===== src/rtl/huffman_pkg.sv =====
// Shared constants and state encoding for the Huffman bitstream packer.
package huffman_pkg;

    localparam int unsigned CODE_W = 10;
    localparam int unsigned LEN_W  = 4;
    localparam int unsigned BYTE_W = 8;
    localparam int unsigned ACC_W  = 18;
    localparam int unsigned CNT_W  = 5;

    typedef enum logic [1:0] {
        IDLE,
        DRAIN,
        FLUSH
    } packer_state_t;

endpackage


===== src/rtl/byte_out_slot.sv =====
// Single-entry output byte register with valid/ready hold and a wrapping hand-off counter.
module byte_out_slot
    import huffman_pkg::*;
(
    input  logic              clk_i,
    input  logic              rst_ni,
    input  logic              load_i,
    input  logic [BYTE_W-1:0] data_i,
    input  logic              byte_ready_i,
    output logic              slot_free_o,
    output logic [BYTE_W-1:0] byte_out_o,
    output logic              byte_valid_o,
    output logic [15:0]       byte_count_o
);

    logic [BYTE_W-1:0] data_q, data_d;
    logic              valid_q, valid_d;
    logic [15:0]       count_q, count_d;

    assign slot_free_o = !valid_q || byte_ready_i;

    always_comb begin
        data_d  = data_q;
        valid_d = valid_q;
        if (load_i) begin
            data_d  = data_i;
            valid_d = 1'b1;
        end else if (byte_ready_i) begin
            valid_d = 1'b0;
        end
        count_d = count_q + 16'(valid_q && byte_ready_i);
    end

    always_ff @(posedge clk_i or negedge rst_ni) begin
        if (!rst_ni) begin
            data_q  <= '0;
            valid_q <= 1'b0;
            count_q <= '0;
        end else begin
            data_q  <= data_d;
            valid_q <= valid_d;
            count_q <= count_d;
        end
    end

    assign byte_out_o   = data_q;
    assign byte_valid_o = valid_q;
    assign byte_count_o = count_q;

endmodule


===== src/rtl/huffman_bit_packer.sv =====
// Packs right-aligned variable-length codes MSB-first into bytes, with zero-padded flush.
module huffman_bit_packer
    import huffman_pkg::*;
#(
    parameter int unsigned CODE_W = 10,
    parameter int unsigned LEN_W  = 4
) (
    input  logic              clk,
    input  logic              rst_n,
    input  logic [CODE_W-1:0] huffman_in,
    input  logic [LEN_W-1:0]  bit_length,
    input  logic              valid_in,
    output logic              ready_out,
    input  logic              flush,
    output logic              flush_done,
    output logic [7:0]        byte_out,
    output logic              byte_valid,
    input  logic              byte_ready,
    output logic [15:0]       byte_count
);

    logic [ACC_W-1:0]  acc_q, acc_d;
    logic [CNT_W-1:0]  bit_cnt_q, bit_cnt_d;
    packer_state_t     state_q;
    logic              flush_done_q;

    logic              flush_pend, slot_free, accept, emit, drain, load;
    logic [LEN_W-1:0]  len;
    logic [CODE_W-1:0] code_m;
    logic [ACC_W-1:0]  aligned;

    assign flush_pend = (state_q == FLUSH);
    assign ready_out  = (bit_cnt_q < CNT_W'(8)) && !flush_pend;
    assign accept     = valid_in && ready_out;
    assign emit       = (bit_cnt_q >= CNT_W'(8)) && slot_free;
    assign drain      = flush_pend && (bit_cnt_q < CNT_W'(8)) && slot_free;

    assign len     = (bit_length > LEN_W'(CODE_W)) ? LEN_W'(CODE_W) : bit_length;
    assign code_m  = huffman_in & CODE_W'((32'd1 << len) - 32'd1);
    // Left-justify the code to bit 17, then drop it in just below the pending bits.
    assign aligned = (ACC_W'(code_m) << (ACC_W - 32'(len))) >> bit_cnt_q;

    always_comb begin
        acc_d     = acc_q;
        bit_cnt_d = bit_cnt_q;
        load      = 1'b0;
        if (accept) begin
            acc_d     = acc_q | aligned;
            bit_cnt_d = bit_cnt_q + CNT_W'(len);
        end else if (emit) begin
            load      = 1'b1;
            acc_d     = acc_q << BYTE_W;
            bit_cnt_d = bit_cnt_q - CNT_W'(BYTE_W);
        end else if (drain) begin
            load      = (bit_cnt_q != '0);
            acc_d     = '0;
            bit_cnt_d = '0;
        end
    end

    always_ff @(posedge clk or negedge rst_n) begin
        if (!rst_n) begin
            acc_q        <= '0;
            bit_cnt_q    <= '0;
            state_q      <= IDLE;
            flush_done_q <= 1'b0;
        end else begin
            acc_q        <= acc_d;
            bit_cnt_q    <= bit_cnt_d;
            flush_done_q <= drain;
            if (flush_pend) begin
                if (drain) begin
                    state_q <= IDLE;
                end
            end else if (flush) begin
                state_q <= FLUSH;
            end else begin
                state_q <= (bit_cnt_d >= CNT_W'(8)) ? DRAIN : IDLE;
            end
        end
    end

    assign flush_done = flush_done_q;

    byte_out_slot u_slot (
        .clk_i        (clk),
        .rst_ni       (rst_n),
        .load_i       (load),
        .data_i       (acc_q[ACC_W-1 -: BYTE_W]),
        .byte_ready_i (byte_ready),
        .slot_free_o  (slot_free),
        .byte_out_o   (byte_out),
        .byte_valid_o (byte_valid),
        .byte_count_o (byte_count)
    );

endmodule


===== config.mk =====
export PLATFORM = ihp-sg13g2
export DESIGN_NAME = huffman_bit_packer
export DESIGN_NICKNAME = d
export VERILOG_FILES = /design/src/rtl/huffman_pkg.sv /design/src/rtl/byte_out_slot.sv /design/src/rtl/huffman_bit_packer.sv
export SDC_FILE = /design/constraint.sdc
export NUM_CORES = 1
export LEC_CHECK = 0
export BUFFER_PORTS_ARGS = -buffer_cell sg13g2_buf_2
export CORE_AREA = 22 22 169 172
export CTS_BUF_LIST = sg13g2_buf_2
export DETAILED_ROUTE_END_ITERATION = 6
export DIE_AREA = 0 0 191 194
export GPL_ROUTABILITY_DRIVEN = 0
export PLACE_DENSITY_LB_ADDON = 0.1
export REMOVE_ABC_BUFFERS = 1
export SYNTH_ARGS = -nofsm -noshare
export SYNTH_HDL_FRONTEND = slang
export SYNTH_SLANG_ARGS = --single-unit

===== constraint.sdc =====
create_clock -name clk -period 1.62 [get_ports clk]
set_input_delay 0.162 -clock clk [delete_from_list [all_inputs] [get_ports clk]]
set_output_delay 0.162 -clock clk [all_outputs]
set_load 0.01 [all_outputs]

==> flow_metrics.tcl, run 1 <==
set metrics [dict create \
    worstHoldPathType "in -> reg" \
    reg2reg_setup_slack_ns 0.19 \
    clkPwrFrac_pct 9.7 \
    yosysTopAreaCell "dfrbpq_1" \
    cellLeakagePower_uw 0.9277 \
    num_tap_cells 0 \
    seq_area_um2 2498 \
    clkLatencyLatePin_ns 0.26 \
    dieHeight_um 194 \
    worstPathMaxFanout 6 \
    dp_hpwl_mm 11.95 \
    worst_slew_pin_slew_ns 0.2624 \
    clockBufferDepth 2 \
    clkTransAtPathRegs_ns 0.08 \
    path_cells "and4_1 > nand4_1 > nor3_2 > and2_1 > and2_1 > nand3_1 > xnor2_1" \
    ys_seq_area_share_pct 39.46 \
    setup_tns_ns 0 \
    intPower_uw 2834 \
    hold_path_startpoint "byte_ready" \
    root_buffer "buf_2" \
    ios 46 \
    synth_seq_cells 51 \
    crit_arrival_ns 1.57 \
    die_w_um 191 \
    startpoint_type "register" \
    crit_type "reg -> reg" \
    finalSetupViolCount 0 \
    drt-initial-drc-count 153 \
    comb_power_share_pct 34.3 \
    antenna_cells 0 \
    switching_share_pct 29.21 \
    clock-sinks 51 \
    grt_max_degree 9 \
    ir_drop_uv 10950 \
    p_switching_uw 1170 \
    overflow 0 \
    drv_fanout 0 \
    synth.most_common_cell "dfrbpq_1" \
    placed_cell_area_um2 6935 \
    cp_slowest_cell "dfrbpq_1" \
    grt_pass1_wl_mm 22.67 \
    finalCriticalPeriod_ns 1.426 \
    ys_warn_count 1 \
    drive_gt1_share_pct 13.96 \
    dieArea_um2 37050 \
    maxCapViolations 0 \
    hold_depth 3 \
    skew_ns 0.009681 \
    synth.top_cell.area_share_pct 39.46 \
    cts_resized 0 \
    cts_tree "done" \
    reg2reg_depth 7 \
    slew_headroom_pct 89.53 \
    max_freq_mhz 701.5 \
    p_seq_share_pct 56.0 \
    max_stage_delay_ns 0.27 \
    nNetsFinal 539 \
    design_area_um2 7060 \
    r2r_start "u_slot.byte_valid_o" \
    synth_ff_type "dfrbpq_1" \
    wl_mm 14.53 \
    grt.total_usage_pct 5.335 \
    power-per-cell-area_nw_per_um2 567.4 \
    nFillCells 1501 \
    status "finished clean" \
    vias 3304 \
    critPathMostFrequentCell "and2_1" \
    portBuffers 45 \
    start_util_pct 29.24 \
    hold_viol 0 \
    holdWs_ns 0.1056 \
    holdPathEnd "u_slot.byte_count_o[0]" \
    synthToLayoutAreaGrowth_pct 11.49 \
    multiInputGateArea_um2 3371 \
    htree_levels 3 \
    drt_first_pass_iters 4 \
    rsz0062_at_grt "false" \
    yosysUniqueCellTypes 35 \
    synth_cells 425 \
    ant_nets 0 \
    r2r-end "u_slot.byte_count_o[15]" \
    wl_per_cell_um 27.78 \
    critPathRequiredTime_ns 1.76 \
    drc 0 \
    setup.worst_path.end_class "register" \
    antenna_found_initial 0 \
    grt_pass1_vias 3463 \
    yosys-top-cells-count "dfrbpq_1 (51), o21ai_1 (42), nand2_1 (39)" \
    syn_area_um2 6332 \
    cts_setup_buffers 0 \
    period_share_pct 88.00 \
    drt-vias-per-instance 6.317 \
    drv_slew 0 \
    avgSynthCellArea_um2 14.90 \
    rows 39 \
    numCtsBuffers 9 \
    postLayoutCoreUtil_pct 32.60 \
    coreArea_um2 21650 \
    synth.area.top_cells "dfrbpq_1 (39%), o21ai_1 (6.0%), nand2_1 (4.5%)" \
]
worst max-delay path, delay by kind of cell, from the launching register on:
| family | cells | cell delay [ns] |
|---|---|---|
| XOR/XNOR | 1 | 0.10 |
| flip-flops | 1 | 0.27 |
| AND/OR/NAND/NOR | 6 | 0.96 |
cells by family after synthesis:
family | share of synthesized area (%)
AND/OR/NAND/NOR | 23.18
AO/OA/AOI/OAI | 19.93
buffers and inverters | 7.308
flip-flops | 39.46
XOR/XNOR | 4.585
multiplexers | 5.531
cell usage in the layout, fill, tap and decap left out, types with 18 or more instances in the layout:
| master | synthesis | final |
|---|---|---|
| dfrbpq_1 | 51 | 51 |
| nand2b_1 | 18 | 18 |
| a22oi_1 | 25 | 25 |
| buf_1 | 15 | 58 |
| o21ai_1 | 42 | 42 |
| nor2_1 | 28 | 28 |
| a21oi_1 | 21 | 21 |
| inv_1 | 19 | 24 |
| buf_2 | 7 | 66 |
| nand2_1 | 39 | 39 |
sequential cells by signal (all words and copies together) (netlist names):
signal and flops:
u_slot.byte_valid_o 1, state_q 2, u_slot.byte_count_o 16, acc_q 18, u_slot.byte_out_o 8, flush_done 1
bit_cnt_q 5
repair_timing:
item / in CTS / in global routing
hold endpoints to repair: 0 / 1
hold buffers: 0 / 1
setup endpoints to repair: 0 / 0
metrics by stage:
step | setup WS (ns) | cells | power (uW)
after floorplan | 0.2058 | 392 | 3090
after global placement | -0.004028 | 508 | 3678
after detailed placement | 0.007986 | 508 | 3672
after CTS | 0.1813 | 522 | 4049
after global routing | 0.08190 | 523 | 4265
final | 0.1944 | 523 | 4005
power by group through the flow:
stage / registers, uW / clock network [uW] / logic (uW)
2_1_floorplan: 2290 / 0 / 803
3_3_place_gp: 2280 / 0 / 1400
3_5_place_dp: 2290 / 0 / 1390
4_1_cts: 2240 / 413 / 1390
5_1_grt: 2260 / 462 / 1540
6_report: 2240 / 389 / 1370
worst max-delay path by stage:
stage	end	depth (start not counted)	slack, ns	startpoint
after floorplan	u_slot.byte_out_o[0]	4	0.21	bit_cnt_q[0]
after global placement	acc_q[11]	10	-0.004	bit_length[1]
after detailed placement	acc_q[11]	10	0.008	bit_length[1]
after CTS	u_slot.byte_count_o[15]	7	0.18	u_slot.byte_valid_o
after global routing	u_slot.byte_count_o[15]	7	0.08	u_slot.byte_valid_o
final	u_slot.byte_count_o[15]	7	0.19	u_slot.byte_valid_o
routing by layer:
| layer | vias to the layer above | wire [um] | track usage, % |
|---|---|---|---|
| Metal5 | - | 0 | 0 |
| Metal4 | 0 | 172 | 0 |
| Metal3 | 41 | 6703 | 8.724 |
| Metal2 | 1538 | 7654 | 13.15 |
| Metal1 | 1725 | - | - |
cell type report:
cell class / instances / area share [%]
clock buffers: 9 / 1.157
clock inverters: 5 / 0.3855
inverters: 19 / 1.465
multi-input cells: 322 / 47.75
flip-flops and latches: 51 / 35.39
repair buffers: 117 / 13.85
(Power assumes the default switching activity.)
==> run 2: changes to the inputs <==
Clock period 1.62 ns to 1.3 ns, I/O delays scaled along.
==> run 2 against run 1 <==
Effect of this change:
- die area unchanged
- sequential cell count unchanged
- non-clock buffer count increased by 68
- worst setup slack got worse by 0.18 ns
- total power up 30%
==> flow_metrics.tcl, run 2 (synthesized netlist as in run 1, its figures left out) <==
set metrics [dict create \
    startpoint_type "input port" \
    switching_share_pct 28.91 \
    layout_common_cells "buf_1 (107), buf_2 (76), dfrbpq_1 (50)" \
    max_stage_delay_ns 0.23 \
    finalSetupViolCount 0 \
    start_util_pct 29.24 \
    drv_slew 0 \
    power-per-cell-area_nw_per_um2 679.0 \
    dp_hpwl_mm 12.21 \
    portBuffers 45 \
    p_seq_share_pct 53.0 \
    cp_slowest_cell "a221oi_1" \
    reg2reg_setup_slack_ns 0.11 \
    drive_gt1_share_pct 16.41 \
    grt_pass1_vias 3570 \
    crit_type "in -> reg" \
    htree_levels 3 \
    skew_ns 0.01012 \
    numCtsBuffers 9 \
    drv_fanout 0 \
    hold_viol 0 \
    worstSetupEndpoint "acc_q[11]" \
    synthToLayoutAreaGrowth_pct 21.52 \
    ir_drop_uv 11510 \
    finalCriticalPeriod_ns 1.287 \
    setup_slack_ns 0.01290 \
    status "finished clean" \
    final_common_cell "buf_1" \
    vias 3475 \
    largest-register "acc_q" \
    rows 39 \
    rsz0062_at_grt "true" \
    die_w_um 191 \
    grt_pass1_wl_mm 23.00 \
    drt-initial-drc-count 144 \
    dieHeight_um 194 \
    clockBufferDepth 2 \
    ant_nets 0 \
    grt_max_degree 9 \
    path_buf_inv 5 \
    finalPower_uw 5225 \
    wl_per_cell_um 25.20 \
    maxCapViolations 0 \
    cp.depth 12 \
    drt-vias-per-instance 5.880 \
    worstPathMaxFanout 8 \
    drt_first_pass_iters 4 \
    r2r-end "u_slot.byte_count_o[15]" \
    p_switching_uw 1511 \
    r2r_start "u_slot.byte_count_o[0]" \
    clkLatencyLatePin_ns 0.27 \
    reg2reg_depth 8 \
    cpLargestDelayFamily "compound AO/OA/AOI/OAI gates" \
    drc 0 \
    num_tap_cells 0 \
    intPower_uw 3713 \
    worst_slew_pin_slew_ns 0.2574 \
    root_buffer "buf_2" \
    ios 46 \
    grt.total_usage_pct 5.441 \
    path_cells "buf_2 > buf_8 > buf_4 > and2_1 > a221oi_1 > a21o_1 > buf_1 > a221oi_1 > a221oi_1 > buf_2 > a21o_1 > o21ai_1" \
    cellLeakagePower_uw 0.8953 \
    comb_power_share_pct 37.6 \
    dp_slack_ns -0.3103 \
    setup.worst_path.end_class "register" \
    antenna_found_initial 0 \
    overflow 0 \
    cp-startpoint "bit_length[0]" \
    antenna_cells 0 \
    critPathMostFrequentCell "a221oi_1" \
    largest_reg_flops 18 \
    nNetsFinal 607 \
    clkTransAtPathRegs_ns 0.08 \
    dieArea_um2 37050 \
    coreArea_um2 21650 \
    critPathRequiredTime_ns 1.45 \
    max_freq_mhz 776.9 \
    period_share_pct 99.01 \
    clock-sinks 51 \
    wl_mm 14.89 \
    worstHoldPathType "in -> reg" \
    crit_arrival_ns 1.44 \
    clkPwrFrac_pct 9.4 \
    cts_tree "done" \
    slew_headroom_pct 89.73 \
]
-- run 2: layer usage --
metal | wire length (um) | GRT usage (%) | vias to the layer above
Metal1 | - | - | 1860
Metal3 | 6653 | 8.631 | 44
Metal5 | 0 | 0 | -
Metal4 | 200 | 0 | 0
Metal2 | 8038 | 13.77 | 1571
-- run 2: area by class of cell --
class / count / area [um2]
Inverter: 19 / 105.2
Timing Repair Buffer: 185 / 1600
Clock buffer: 9 / 81.65
Sequential cell: 51 / 2500
Multi-Input combinational cell: 322 / 3380
Clock inverter: 5 / 27.22
Fill cell: 1480 / 13960
-- run 2: worst min-delay path, cell delays in order --
cell and delay, ns:
buf_2 0.06, buf_1 0.09, nand2_1 0.05, xnor2_1 0.05
-- run 2: how the worst min path moves through the flow --
stage	start	end	slack, ns	depth (start not counted)
2_1_floorplan	flush	state_q[0]	0.19	1
3_3_place_gp	flush	state_q[0]	0.26	2
3_5_place_dp	flush	state_q[0]	0.26	2
4_1_cts	byte_ready	u_slot.byte_count_o[0]	0.11	4
5_1_grt	byte_ready	u_slot.byte_count_o[1]	0.13	4
6_report	byte_ready	u_slot.byte_count_o[0]	0.14	4
-- run 2: stage by stage --
stage / hold WS (ns) / utilization, % / setup TNS, ns / area [um2] / instances
floorplan: 0.1887 / - / -0.9940 / 5973 / 392
global placement: 0.2613 / 34.46 / -2.927 / 7463 / 567
detailed placement: 0.2638 / 34.46 / -3.043 / 7463 / 567
CTS: 0.1150 / 35.06 / 0 / 7591 / 582
global route: 0.1289 / 35.54 / -0.07452 / 7695 / 591
finish: 0.1393 / 35.54 / 0 / 7695 / 591
-- run 2: timing repair --
item                                   4_1_cts  5_1_grt
hold buffers                                 1        0
gates resized for setup                      2        7
endpoints found under the hold margin        1        0
pin swaps                                    2       10
setup endpoints to repair                    2       12
setup buffers                                0        9
-- run 2: power by group through the flow --
stage	sequential [uW]	combinational, uW	clock (uW)
floorplan	2850	1000	0
global route	2800	2180	574
detailed placement	2820	1920	0
CTS	2770	1930	519
global placement	2820	1920	0
finish	2770	1960	489
==> run 3: changes to the inputs <==
Settings changed: BUFFER_PORTS_ARGS -buffer_cell sg13g2_buf_2 to -buffer_cell sg13g2_buf_1, PLACE_DENSITY_LB_ADDON 0.1 to 0.15.
==> run 3 against run 2 <==
Effect of this change:
- routed wire length down 1.0%
- core utilization up 0.084 points
- fmax is 0.87% higher
- count of clock-buffer cells in the layout unchanged
- first-iteration DRC count is 16% lower
- non-clock buffer count is 9 higher
- sequential share of layout area shrank 0.076 points
- global-route usage barely moved
- total power is 1.4% lower
- worst setup slack better by 0.011 ns
==> flow_metrics.tcl, run 3 (synthesized netlist as in run 1, its figures left out) <==
set metrics [dict create \
    clockBufferDepth 2 \
    placed_cell_area_um2 7503 \
    ant_nets 0 \
    drt-initial-drc-count 121 \
    clkTransAtPathRegs_ns 0.08 \
    setup_slack_ns 0.02400 \
    grt_pass1_vias 3743 \
    reg2reg_setup_slack_ns 0.09 \
    dp_slack_ns -0.2469 \
    maxCapViolations 0 \
    drt_first_pass_iters 4 \
    antenna_cells 0 \
    finalSetupViolCount 0 \
    overflow 0 \
    layout_common_cells "buf_1 (157), dfrbpq_1 (50), o21ai_1 (42)" \
    dieArea_um2 37050 \
    drive_gt1_share_pct 9.667 \
    wl_per_cell_um 24.56 \
    portBuffers 45 \
    vias 3611 \
    grt_max_degree 9 \
    skew_ns 0.01157 \
    wl_metal2_mm 7.545 \
    dr_wl_metal4_um 498 \
    nNetsFinal 616 \
    num_tap_cells 0 \
    numCtsBuffers 9 \
    drc 0 \
    dieHeight_um 194 \
    worstHoldPathType "in -> reg" \
    crit_type "in -> reg" \
    max_stage_delay_ns 0.23 \
    ios 46 \
    final_common_cell "buf_1" \
    root_buffer "buf_2" \
    crit_arrival_ns 1.43 \
    startpoint_type "input port" \
    cp_slowest_cell "a221oi_1" \
    path_buf_inv 3 \
    cpLargestDelayFamily "compound AO/OA/AOI/OAI gates" \
    clkLatencyLatePin_ns 0.26 \
    path_cells "buf_1 > buf_2 > buf_2 > and2_1 > a221oi_1 > a21o_1 > a221oi_1 > a21oi_1 > a221oi_1 > a21o_1" \
    slew_headroom_pct 90.14 \
    postLayoutCoreUtil_pct 35.62 \
    worst_slew_pin_slew_ns 0.2473 \
    status "finished clean" \
    critPathMostFrequentCell "a221oi_1" \
    grt.total_usage_pct 5.458 \
    antenna_found_initial 0 \
    period_share_pct 98.15 \
    dp_hpwl_mm 12.24 \
    power-per-cell-area_nw_per_um2 667.8 \
    rsz0062_at_grt "true" \
    die_w_um 191 \
    largest_reg_flops 18 \
    largest-register "acc_q" \
    finalCriticalPeriod_ns 1.276 \
    ir_drop_uv 6469 \
    synthToLayoutAreaGrowth_pct 21.81 \
    setup.worst_path.end_class "register" \
    clock-sinks 51 \
    place_inst 579 \
    drt-vias-per-instance 6.018 \
    design_area_um2 7713 \
    cts_tree "done" \
    hold_viol 0 \
    cellLeakagePower_uw 0.8925 \
    htree_levels 3 \
    grt_pass1_wl_mm 23.57 \
    wl_metal3_mm 6.692 \
    start_util_pct 29.24 \
    final_cells 600 \
    max_freq_mhz 783.7 \
    wl_mm 14.74 \
    coreArea_um2 21650 \
    drv_fanout 0 \
    rows 39 \
    setup_tns_ns 0 \
    worstPathMaxFanout 7 \
    drv_slew 0 \
    critPathRequiredTime_ns 1.45 \
]
## run 3: changes by cell type in the layout (fill, tap and decap cells not counted), sizes merged
cell  previous run  this run
buf            193       202
## run 3: final timing paths
kind,from,end,depth (start not counted)
hold / removal,byte_ready,u_slot.byte_count_o[0],4
setup / recovery,bit_length[2],acc_q[13],10
min in group asynchronous,rst_n,u_slot.byte_count_o[10],1
hold reg to reg,u_slot.byte_count_o[15],u_slot.byte_count_o[15],1
max in group asynchronous,rst_n,u_slot.byte_out_o[2],3
setup reg to reg,u_slot.byte_valid_o,u_slot.byte_count_o[15],8
## run 3: timing repair
item                                    in CTS  in global routing
gates resized for setup                      0                 10
setup buffers                                0                  6
hold buffers                                 1                  0
endpoints found under the setup margin       1                 20
pin swaps                                    1                 14
endpoints found under the hold margin        1                  0
## run 3: area by class of cell
cell class	count	area [um2]
Sequential cell	51	2500
Multi-Input combinational cell	322	3395
Inverter	19	103.4
Clock buffer	9	81.65
Timing Repair Buffer	194	1606
Clock inverter	5	27.22
Fill cell	1477	13940
## run 3: worst register-to-register path: stages, from the launching register on
cell	delay [ns]
dfrbpq_1	0.21
and4_1	0.16
nand4_1	0.09
buf_2	0.10
nor3_2	0.09
and2_1	0.13
and2_2	0.12
nand3_1	0.09
xnor2_1	0.10
## run 3: through the flow
step | hold WS, ns | total power, uW
after floorplan | 0.1887 | 3851
final | 0.1383 | 5151
after CTS | 0.1259 | 5162
after global routing | 0.1300 | 5464
after detailed placement | 0.2696 | 4694
after global placement | 0.2694 | 4693
## run 3: report_power, final
| part | internal [uW] | switching (uW) | total, uW |
|---|---|---|---|
| combinational | 883 | 1010 | 1890 |
| clock | 150 | 337 | 487 |
| sequential | 2620 | 158 | 2770 |
| total | 3650 | 1500 | 5150 |
## run 3: routing by layer
metal,track usage (%),share of wire (%),vias to the layer above
Metal3,8.612,45,73
Metal4,0.1112,3.4,0
Metal2,13.76,51,1662
Metal5,0,0,-
Metal1,-,-,1876
